### src/rtl/mult_mac_ctrl.sv
// Sequenced 16x16 multiply / multiply-accumulate unit.
// Sign-magnitude around one unsigned multiplier, 32-bit sticky-overflow accumulator.

module mult16x16 (
  input  logic [15:0] a,
  input  logic [15:0] b,
  output logic [31:0] p
);

  assign p = {16'd0, a} * {16'd0, b};

endmodule

module mult_mac_ctrl (
  input  logic        clk,
  input  logic        rst,
  input  logic        start,
  input  logic [1:0]  op,
  input  logic [15:0] a,
  input  logic [15:0] b,
  input  logic        clr_acc,
  output logic        busy,
  output logic        done,
  output logic [31:0] result,
  output logic [31:0] acc,
  output logic        ovf
);

  localparam logic [1:0] IDLE = 2'd0;
  localparam logic [1:0] MUL  = 2'd1;
  localparam logic [1:0] FIX  = 2'd2;

  logic [1:0]  state;
  logic [1:0]  op_q;
  logic [15:0] mag_a;
  logic [15:0] mag_b;
  logic        neg;
  logic [31:0] prod_q;
  logic [31:0] prod_w;

  logic [15:0] a_mag;
  logic [15:0] b_mag;
  logic [31:0] p_fix;
  logic [32:0] sum;
  logic        s_ovf;
  logic        ovf_hit;

  mult16x16 u_mult (
    .a (mag_a),
    .b (mag_b),
    .p (prod_w)
  );

  // Operand magnitudes at capture; 0x8000 negates to itself.
  always_comb begin
    a_mag = a;
    b_mag = b;
    if (op[0] && a[15]) a_mag = ~a + 16'd1;
    if (op[0] && b[15]) b_mag = ~b + 16'd1;
  end

  // Sign fix-up, accumulate and overflow detection for the FIX cycle.
  always_comb begin
    p_fix   = neg ? (~prod_q + 32'd1) : prod_q;
    sum     = {1'b0, acc} + {1'b0, p_fix};
    s_ovf   = (acc[31] == p_fix[31]) && (sum[31] != acc[31]);
    ovf_hit = op_q[1] && (op_q[0] ? s_ovf : sum[32]);
  end

  // Control FSM plus all datapath registers.
  always_ff @(posedge clk) begin
    if (rst) begin
      state  <= IDLE;
      op_q   <= 2'd0;
      mag_a  <= 16'd0;
      mag_b  <= 16'd0;
      neg    <= 1'b0;
      prod_q <= 32'd0;
      busy   <= 1'b0;
      done   <= 1'b0;
      result <= 32'd0;
      acc    <= 32'd0;
      ovf    <= 1'b0;
    end else begin
      done <= 1'b0;
      case (state)
        IDLE: begin
          if (clr_acc) begin
            acc <= 32'd0;
            ovf <= 1'b0;
          end
          if (start) begin
            state <= MUL;
            busy  <= 1'b1;
            op_q  <= op;
            mag_a <= a_mag;
            mag_b <= b_mag;
            neg   <= op[0] & (a[15] ^ b[15]);
          end
        end
        MUL: begin
          prod_q <= prod_w;
          state  <= FIX;
        end
        FIX: begin
          result <= p_fix;
          if (op_q[1]) begin
            acc <= sum[31:0];
            if (ovf_hit) ovf <= 1'b1;
          end
          done  <= 1'b1;
          busy  <= 1'b0;
          state <= IDLE;
        end
        default: begin
          state <= IDLE;
          busy  <= 1'b0;
        end
      endcase
    end
  end

endmodule

### config.mk
export PLATFORM = asap7
export DESIGN_NAME = mult_mac_ctrl
export DESIGN_NICKNAME = d
export VERILOG_FILES = /design/src/rtl/mult_mac_ctrl.sv
export SDC_FILE = /design/constraint.sdc
export NUM_CORES = 1
export LEC_CHECK = 0
export BUFFER_PORTS_ARGS = -buffer_cell BUFx4_ASAP7_75t_R
export CAP_MARGIN = 20
export CORE_ASPECT_RATIO = 0.75
export CORE_MARGIN = 1
export CORE_UTILIZATION = 63
export CORNER = BC
export CTS_CLUSTER_SIZE = 10
export DETAILED_ROUTE_END_ITERATION = 16
export GPL_ROUTABILITY_DRIVEN = 0
export PLACE_DENSITY = 0.95
export REMOVE_ABC_BUFFERS = 1
export SKIP_LAST_GASP = 1
export SLEW_MARGIN = 20
export SYNTH_ARGS = -nofsm -noshare
export SYNTH_HDL_FRONTEND = slang
export SYNTH_SLANG_ARGS = --single-unit
export TNS_END_PERCENT = 50
### constraint.sdc
# times in ps, capacitances in fF
create_clock -name clk -period 830 [get_ports clk]
set_clock_uncertainty 20 [all_clocks]
set_input_delay 41.5 -clock clk [delete_from_list [all_inputs] [get_ports clk]]
set_output_delay 41.5 -clock clk [all_outputs]
set_load 3 [all_outputs]
==> flow_metrics.py, run 1 <==
metrics = {
    "clocking": {
        "post-cts-setup-buffers": 0,
        "cts_root_buffer": "BUFx8",
        "clock_path_buffers": 2,
        "numClockSinks": 136,
        "htreeDepth": 4,
        "tritoncts": "built",
        "clk_pin_slew_ps": 12,
        "numCtsBuffers": 17,
        "clkLatencyLatePin_ps": 65,
    },
    "power_and_ir_drop": {
        "p_switching_mw": 0.514,
        "power_frac_comb_pct": 49.3,
        "irDropWorstVdd_mv": 2.40,
        "swShare_pct": 38.8,
        "power_frac_clock_pct": 27.1,
        "p_int_mw": 0.813,
        "leakage_nw": 197,
        "power_density_mw_per_mm2": 4930,
        "p_total_mw": 1.33,
        "seqPwrFrac_pct": 23.6,
    },
    "global_routing": {
        "grt_pass1_vias": 16900,
        "grt_first_pass_wirelength_mm": 8.24,
        "grtUsageTotal_pct": 13.0,
        "grt_max_degree": 98,
        "gr-total-overflow": 0,
    },
    "worst_setup_path": {
        "critical-path-top-delay-family": "adder cells",
        "setup.worst_path.start_class": "flip-flop",
        "cpPeakStageDelay_ps": 82,
        "crit_path_max_fanout": 12,
        "critPathBufInv": 6,
        "crit_slowest_cell": "DFFHQNx1",
        "critPathArrivalTime_ps": 822,
        "worstSetupStartpoint": "mag_a[6]$_SDFFE_PP0P_",
        "crit_top_cell": "FAx1",
        "worstReg2RegEnd": "prod_q[30]$_SDFFE_PP0P_",
        "critPathCapture": "prod_q[30]$_SDFFE_PP0P_",
        "cp.depth": 26,
        "reg2reg_from": "mag_a[6]$_SDFFE_PP0P_",
        "r2r_setup_slack_ps": 37,
        "required_ps": 860,
        "end_kind": "flip-flop",
        "r2r_cells": 26,
        "crit_type": "reg2reg",
    },
    "worst_hold_path": {
        "hold_depth": 3,
        "hold_class": "in2reg",
        "hold_path_startpoint": "a[2]",
    },
    "routing": {
        "ant_nets": 0,
        "first_iter_violations": 404,
        "detail_route.first_pass.iterations": 4,
        "wl_mm": 5.00,
        "viasPerCell": 7.55,
        "drcViolationCount": 0,
        "via_count": 17800,
        "wl_per_cell_um": 2.12,
    },
    "sta": {
        "post-route-period-util_pct": 95.5,
        "fin_setup_tns_ps": 0,
        "fmaxAchievable_mhz": 1260,
        "tightest_slew_ps": 171,
        "max_slew_margin_pct": 46.7,
        "rsz0062_at_grt": "false",
        "setup_viol": 0,
        "period_minus_slack_ps": 793,
        "hold_violations": 0,
        "fin_ws_ps": 37.3,
        "whs_ps": 0.132,
        "slew_violations": 0,
    },
    "logic_synthesis": {
        "yosys_warnings": 1,
        "synthesis.area_um2": 252,
        "synth-seq-area-share_pct": 15.8,
        "postSynthCellCount": 2161,
        "synthArstFlopShare_pct": 0,
        "ys.flop_type": "DFFHQNx1",
        "synth.distinct_cells": 48,
        "syn_area_per_cell_um2": 0.116,
        "ys_ff_latch": 136,
    },
    "placed_design": {
        "place_area_um2": 259,
        "portBuffers": 104,
        "pre_cts_ws_ps": 54.8,
        "dp_cells": 2296,
        "dp_hpwl_mm": 3.97,
    },
    "floorplan": {
        "row_count": 63,
        "die_x_um": 25.1,
        "start_util_pct": 64.3,
        "ios": 105,
        "core_area_um2": 391,
        "die_h_um": 19.3,
        "die_area_um2": 484,
    },
    "finish": {
        "syn_to_final_growth_pct": 6.92,
        "layout_commonest_cell": "INVx1",
        "instances_no_fill": 2357,
        "diodes": 0,
        "drive_gt1_share_pct": 36.4,
        "layout.nets": 2448,
        "layout_common_cells": "INVx1 (406), NOR2x1 (276), FAx1 (192)",
        "final_area_um2": 269,
        "final_util_pct": 68.8,
    },
    "status": {
        "status": "completed",
    },
    "job": {
        "drv_cap": 0,
    },
}
-- layout make-up --
cell class	instances	area, um2
clock buffer	20	6.05
clock inverter	12	1.88
fill	1537	122
inverter	408	17.9
multi-input combinational	1486	184
sequential	136	39.7
tap	126	3.67
timing repair buffer	169	16.1
-- cell families (layout without fill, tap and decap cells) --
| group | after synthesis | after routing | synth area share [%] |
|---|---|---|---|
| simple gates | 647 | 647 | 23.1 |
| buf+inv | 539 | 609 | 11.2 |
| compound gates | 355 | 355 | 16.3 |
| fa+ha+maj | 243 | 243 | 18.2 |
| xor+xnor | 241 | 241 | 15.4 |
| flops | 136 | 136 | 15.8 |
-- worst min-delay path, stage by stage --
cell and delay, ps:
BUFx4 15, XOR2x2 18, OA211x2 21
-- flip-flops by register name, indices dropped and copies added (netlist names) --
name	count
prod_q	32
neg	1
mag_a	16
busy	1
done	1
ovf	1
state	2
acc	32
op_q	2
mag_b	16
result	32
-- how the worst min path moves through the flow --
stage / to / slack [ps]
floorplan: acc[0]$_SDFFE_PP0P_ / 16
global placement: ovf$_SDFFE_PP0P_ / 24
detailed placement: ovf$_SDFFE_PP0P_ / 24
CTS: mag_a[10]$_SDFFE_PP0P_ / 0.3
global route: mag_a[2]$_SDFFE_PP0P_ / 0.02
finish: mag_a[2]$_SDFFE_PP0P_ / 0.1
-- cells in the mapped netlist, types with 32 or more instances --
| cell | number | area share [%] |
|---|---|---|
| AO21x1 | 86 | 3.0 |
| INVx1 | 407 | 7.1 |
| OR3x1 | 53 | 1.8 |
| NOR2x1 | 276 | 9.6 |
| AND2x2 | 61 | 2.1 |
| FAx1 | 192 | 16 |
| NAND2x1 | 128 | 4.4 |
| AND3x1 | 32 | 1.1 |
| XOR2x2 | 88 | 5.6 |
| MAJx2 | 51 | 2.7 |
| BUFx2 | 117 | 3.4 |
| OR2x2 | 54 | 1.9 |
| OA21x2 | 57 | 2.3 |
| DFFHQNx1 | 136 | 16 |
| XNOR2x2 | 150 | 9.6 |
| OA211x2 | 109 | 5.1 |
-- timing repair --
| item | CTS | global route |
|---|---|---|
| gates resized for setup | 0 | 0 |
| hold buffers | 29 | 0 |
| endpoints found under the hold margin | 30 | 0 |
-- routing by layer --
layer | routed length, um | global-route usage (%) | part of all wire, % | vias up
M1 | - | - | - | 6456
M5 | 56 | 1.72 | 1.1 | 0
M2 | 1670 | 30.5 | 33 | 9819
M6 | 0 | 0 | 0 | 0
M3 | 2520 | 26.8 | 50 | 1426
M4 | 753 | 4.31 | 15 | 87
M7 | 0 | 0 | 0 | -
-- power groups by stage --
stage | Clock (mW) | Combinational (mW) | Sequential, mW
floorplan | 0 | 0.560 | 0.331
global placement | 0 | 0.633 | 0.319
detailed placement | 0 | 0.645 | 0.319
CTS | 0.361 | 0.652 | 0.313
global route | 0.369 | 0.680 | 0.315
finish | 0.359 | 0.654 | 0.313
No activity file was read; power rests on OpenSTA's default activity.
==> run 2: changes to the inputs <==
--- a/config.mk
+++ b/config.mk
@@ -9,8 +9,9 @@
 export CAP_MARGIN = 20
 export CORE_ASPECT_RATIO = 0.75
 export CORE_MARGIN = 1
-export CORE_UTILIZATION = 63
+export CORE_UTILIZATION = 64
 export CORNER = BC
+export CTS_BUF_LIST = BUFx8_ASAP7_75t_R
 export CTS_CLUSTER_SIZE = 10
 export DETAILED_ROUTE_END_ITERATION = 16
 export GPL_ROUTABILITY_DRIVEN = 0
==> flow_metrics.py, run 2 (synthesis gave the netlist of run 1 again) <==
metrics = {
    "sta": {
        "tightest_slew_ps": 169,
        "setup_viol": 0,
        "post-route-period-util_pct": 95.7,
        "rsz0062_at_grt": "false",
        "max_slew_margin_pct": 47.1,
        "fmaxAchievable_mhz": 1260,
        "hold_violations": 0,
        "fin_setup_tns_ps": 0,
        "period_minus_slack_ps": 795,
        "slew_violations": 0,
    },
    "finish": {
        "layout_common_cells": "INVx1 (407), NOR2x1 (276), FAx1 (192)",
        "nFillCells": 1654,
        "multi_input_area_um2": 184,
        "top_regs": "acc x32, prod_q x32, result x32",
        "diodes": 0,
        "drive_gt1_share_pct": 35.6,
        "final_util_pct": 67.9,
        "syn_to_final_growth_pct": 4.85,
        "layout.nets": 2423,
        "regArea_um2": 39.7,
        "layout_commonest_cell": "INVx1",
    },
    "worst_setup_path": {
        "crit_slowest_cell": "FAx1",
        "required_ps": 853,
        "setup.worst_path.start_class": "flip-flop",
        "critPathArrivalTime_ps": 817,
        "crit_type": "reg2reg",
        "critical-path-top-delay-family": "adder cells",
        "worstReg2RegEnd": "prod_q[30]$_SDFFE_PP0P_",
        "critPathBufInv": 5,
        "end_kind": "flip-flop",
        "r2r_cells": 25,
        "crit_path_max_fanout": 13,
        "reg2reg_from": "mag_b[5]$_SDFFE_PP0P_",
        "cpPeakStageDelay_ps": 103,
        "r2r_setup_slack_ps": 35,
        "crit_top_cell": "FAx1",
    },
    "routing": {
        "wl_mm": 5.07,
        "drcViolationCount": 0,
        "viasPerCell": 7.61,
        "detail_route.first_pass.iterations": 4,
        "first_iter_violations": 483,
        "wl_per_cell_um": 2.18,
        "via_count": 17700,
        "ant_nets": 0,
    },
    "placed_design": {
        "portBuffers": 104,
        "dp_hpwl_mm": 4.14,
    },
    "clocking": {
        "tritoncts": "built",
        "clk_pin_slew_ps": 13,
        "clock_path_buffers": 2,
        "cts_root_buffer": "BUFx8",
        "post-cts-setup-buffers": 0,
        "htreeDepth": 4,
        "numClockSinks": 136,
        "clkLatencyLatePin_ps": 53,
        "numCtsBuffers": 17,
    },
    "global_routing": {
        "grtUsageTotal_pct": 13.2,
        "gr-total-overflow": 0,
        "grt_pass1_vias": 16900,
        "grt_first_pass_wirelength_mm": 8.30,
        "grt_max_degree": 98,
    },
    "worst_hold_path": {
        "min_to": "op_q[0]$_SDFFE_PP0P_",
        "hold_class": "in2reg",
        "hold_depth": 2,
        "hold_path_startpoint": "op[0]",
    },
    "job": {
        "drv_cap": 0,
    },
    "floorplan": {
        "die_h_um": 19.2,
        "row_count": 63,
        "start_util_pct": 64.8,
        "core_area_um2": 389,
        "die_x_um": 24.9,
        "ios": 105,
        "die_area_um2": 477,
    },
    "power_and_ir_drop": {
        "power_density_mw_per_mm2": 4500,
        "irDropWorstVdd_mv": 2.05,
        "leakage_nw": 192,
    },
    "status": {
        "status": "completed",
    },
}
[run 2: cell types whose count changed in the layout (fill, tap and decap cells not counted), sizes merged]
cell     before  now
CKINVDC       3    1
BUF         189  162
INV         417  420
[run 2: per-stage QoR]
stage               setup slack (ps)  power (mW)  hold slack [ps]  cell area [um2]  instances
finish                          35.4        1.19             3.22              264       2331
global route                    13.7        1.22             2.13              264       2331
CTS                             39.7        1.18             1.13              264       2331
detailed placement              45.6       0.966             24.1              259       2298
global placement                69.0       0.951             23.9              259       2298
floorplan                       78.7       0.890             16.2              241       2030
[run 2: worst max path at each step]
| stage | cells past startpoint | start | to |
|---|---|---|---|
| floorplan | 25 | mag_b[2]$_SDFFE_PP0P_ | prod_q[30]$_SDFFE_PP0P_ |
| detailed placement | 25 | mag_b[5]$_SDFFE_PP0P_ | prod_q[30]$_SDFFE_PP0P_ |
| global route | 25 | mag_b[5]$_SDFFE_PP0P_ | prod_q[30]$_SDFFE_PP0P_ |
| finish | 25 | mag_b[5]$_SDFFE_PP0P_ | prod_q[30]$_SDFFE_PP0P_ |
| CTS | 25 | mag_b[5]$_SDFFE_PP0P_ | prod_q[30]$_SDFFE_PP0P_ |
| global placement | 25 | mag_b[5]$_SDFFE_PP0P_ | prod_q[30]$_SDFFE_PP0P_ |
[run 2: final cells by class]
| class | count | area share (%) |
|---|---|---|
| clock buffer | 18 | 1.19 |
| clock inverter | 13 | 0.541 |
| inverter | 408 | 6.77 |
| multi-input combinational | 1486 | 69.7 |
| sequential | 136 | 15.0 |
| tap | 126 | 1.39 |
| timing repair buffer | 144 | 5.40 |
[run 2: worst register-to-register path: cells and delay by family, from the launching register on]
family	cells	stage delay, ps
AO/OA/AOI/OAI	7	156
buffers and inverters	5	74
adder cells (fa/ha/maj)	7	294
XOR/XNOR	2	59
AND/OR/NAND/NOR	4	105
flip-flops	1	78
[run 2: repair_timing]
item,CTS,global route
endpoints found under the hold margin,6,0
hold buffers,2,0
resized for setup,0,0
[run 2: power breakdown]
part / switching [mW] / internal (mW) / leakage (nW)
logic: 0.335 / 0.318 / 167
clock network: 0.114 / 0.109 / 3.67
registers: 0.0412 / 0.271 / 22.2
total: 0.490 / 0.697 / 192
[run 2: layer usage]
| layer | up-vias | GRT usage [%] | routed length, um |
|---|---|---|---|
| M4 | 109 | 4.35 | 754 |
| M1 | 6405 | - | - |
| M2 | 9810 | 30.1 | 1650 |
| M5 | 4 | 1.99 | 83 |
| M7 | - | 0 | 0 |
| M6 | 0 | 0 | 3 |
| M3 | 1417 | 27.6 | 2580 |
==> run 3: changes to the inputs <==
--- a/config.mk
+++ b/config.mk
@@ -15,6 +15,7 @@
 export CTS_CLUSTER_SIZE = 10
 export DETAILED_ROUTE_END_ITERATION = 16
 export GPL_ROUTABILITY_DRIVEN = 0
+export HOLD_SLACK_MARGIN = 8.0
 export PLACE_DENSITY = 0.95
 export REMOVE_ABC_BUFFERS = 1
 export SKIP_LAST_GASP = 1
==> flow_metrics.py, run 3 (synthesis gave the netlist of run 1 again) <==
metrics = {
    "power_and_ir_drop": {
        "p_switching_mw": 0.490,
        "power_frac_clock_pct": 18.8,
        "leakage_nw": 193,
        "seqPwrFrac_pct": 26.3,
        "p_total_mw": 1.19,
        "swShare_pct": 41.3,
        "power_density_mw_per_mm2": 4490,
        "irDropWorstVdd_mv": 2.04,
        "power_frac_comb_pct": 55.0,
        "p_int_mw": 0.697,
    },
    "sta": {
        "period_minus_slack_ps": 795,
        "fmaxAchievable_mhz": 1260,
        "hold_violations": 0,
        "slew_violations": 0,
        "max_slew_margin_pct": 46.0,
        "rsz0062_at_grt": "false",
        "fin_setup_tns_ps": 0,
        "setup_viol": 0,
        "post-route-period-util_pct": 95.8,
        "tightest_slew_ps": 173,
    },
    "placed_design": {
        "dp_cells": 2298,
        "portBuffers": 104,
        "dp_hpwl_mm": 4.14,
    },
    "clocking": {
        "cts_root_buffer": "BUFx8",
        "tritoncts": "built",
        "numClockSinks": 136,
        "cts-resized-gates": 0,
        "clock_path_buffers": 2,
        "htreeDepth": 4,
        "clk_pin_slew_ps": 14,
        "clkLatencyLatePin_ps": 53,
        "numCtsBuffers": 17,
    },
    "floorplan": {
        "start_util_pct": 64.8,
        "die_h_um": 19.2,
        "die_x_um": 24.9,
        "die_area_um2": 477,
        "row_count": 63,
        "ios": 105,
        "core_area_um2": 389,
    },
    "routing": {
        "wl_mm": 5.08,
        "detail_route.first_pass.iterations": 4,
        "first_iter_violations": 439,
        "wl_per_cell_um": 2.18,
        "via_count": 17700,
        "ant_nets": 0,
        "drcViolationCount": 0,
        "viasPerCell": 7.60,
    },
    "worst_setup_path": {
        "end_kind": "flip-flop",
        "required_ps": 853,
        "setup.worst_path.start_class": "flip-flop",
        "crit_type": "reg2reg",
        "crit_path_max_fanout": 13,
        "critPathArrivalTime_ps": 818,
    },
    "finish": {
        "drive_gt1_share_pct": 35.7,
        "top_regs": "acc x32, prod_q x32, result x32",
        "instances_no_fill": 2336,
        "syn_to_final_growth_pct": 5.00,
        "layout_common_cells": "INVx1 (407), NOR2x1 (276), FAx1 (192)",
        "layout.nets": 2428,
        "layout_commonest_cell": "INVx1",
        "diodes": 0,
    },
    "global_routing": {
        "gr-total-overflow": 0,
        "grtUsageTotal_pct": 13.2,
        "grt_first_pass_wirelength_mm": 8.32,
        "grt_pass1_vias": 17000,
        "grt_max_degree": 98,
    },
    "job": {
        "drv_cap": 0,
    },
    "worst_hold_path": {
        "hold_class": "in2reg",
    },
    "status": {
        "status": "completed",
    },
}
run 3: final timing paths:
path | start | endpoint | slack, ps | cells after the start
hold reg to reg | ovf$_SDFFE_PP0P_ | ovf$_SDFFE_PP0P_ | 25 | 2
setup / recovery | mag_b[5]$_SDFFE_PP0P_ | prod_q[30]$_SDFFE_PP0P_ | 35 | 25
hold / removal | b[6] | mag_b[6]$_SDFFE_PP0P_ | 13 | 3
setup reg to reg | mag_b[5]$_SDFFE_PP0P_ | prod_q[30]$_SDFFE_PP0P_ | 35 | 25
run 3: cell type report:
cell class                 instances  area (um2)
multi-input combinational       1486         184
fill                            1659         124
sequential                       136        39.7
inverter                         408        17.9
timing repair buffer             149        14.6
tap                              126        3.67
clock buffer                      18        3.15
clock inverter                    13        1.43
run 3: worst max-delay path, cell delays in order, from the launching register on:
cell	delay (ps)
DFFHQNx1	78
NOR2x1	29
FAx1	39
INVx1	16
FAx1	31
INVx1	13
FAx1	35
INVx1	14
FAx1	32
INVx1	15
FAx1	31
INVx1	15
FAx1	106
XNOR2x2	39
OR3x1	22
OR3x1	25
AO21x1	28
AO21x1	20
OA211x2	27
OA211x2	28
OR4x1	25
OA211x2	24
MAJx2	20
OA22x2	19
XNOR2x2	19
AOI21x1	9
run 3: per-stage QoR:
stage / area [um2] / worst slack [ps] / utilization [%] / hold slack (ps)
final: 264 / 35.2 / 68.0 / 13.0
after detailed placement: 259 / 45.6 / 66.7 / 24.1
after floorplan: 241 / 78.7 / - / 16.2
after global placement: 259 / 69.0 / 66.7 / 23.9
after global routing: 264 / 13.7 / 68.0 / 10.8
after CTS: 264 / 39.7 / 68.0 / 10.3
run 3: power by group through the flow:
stage / Sequential, mW / Clock (mW) / Combinational (mW)
finish: 0.312 / 0.223 / 0.653
global placement: 0.318 / 0 / 0.633
floorplan: 0.331 / 0 / 0.560
detailed placement: 0.319 / 0 / 0.647
CTS: 0.311 / 0.222 / 0.650
global route: 0.313 / 0.230 / 0.677
run 3: routing by layer:
layer	track usage, %	wire, um	vias up
M1	-	-	6414
M2	30.1	1640	9757
M3	27.7	2590	1468
M4	4.34	764	108
M5	1.95	83	0
M6	0	0	0
M7	0	0	-
run 3: repair_timing:
item / CTS / global route
setup buffers: 0 / 0
hold endpoints to repair: 9 / 0
hold buffers: 7 / 0
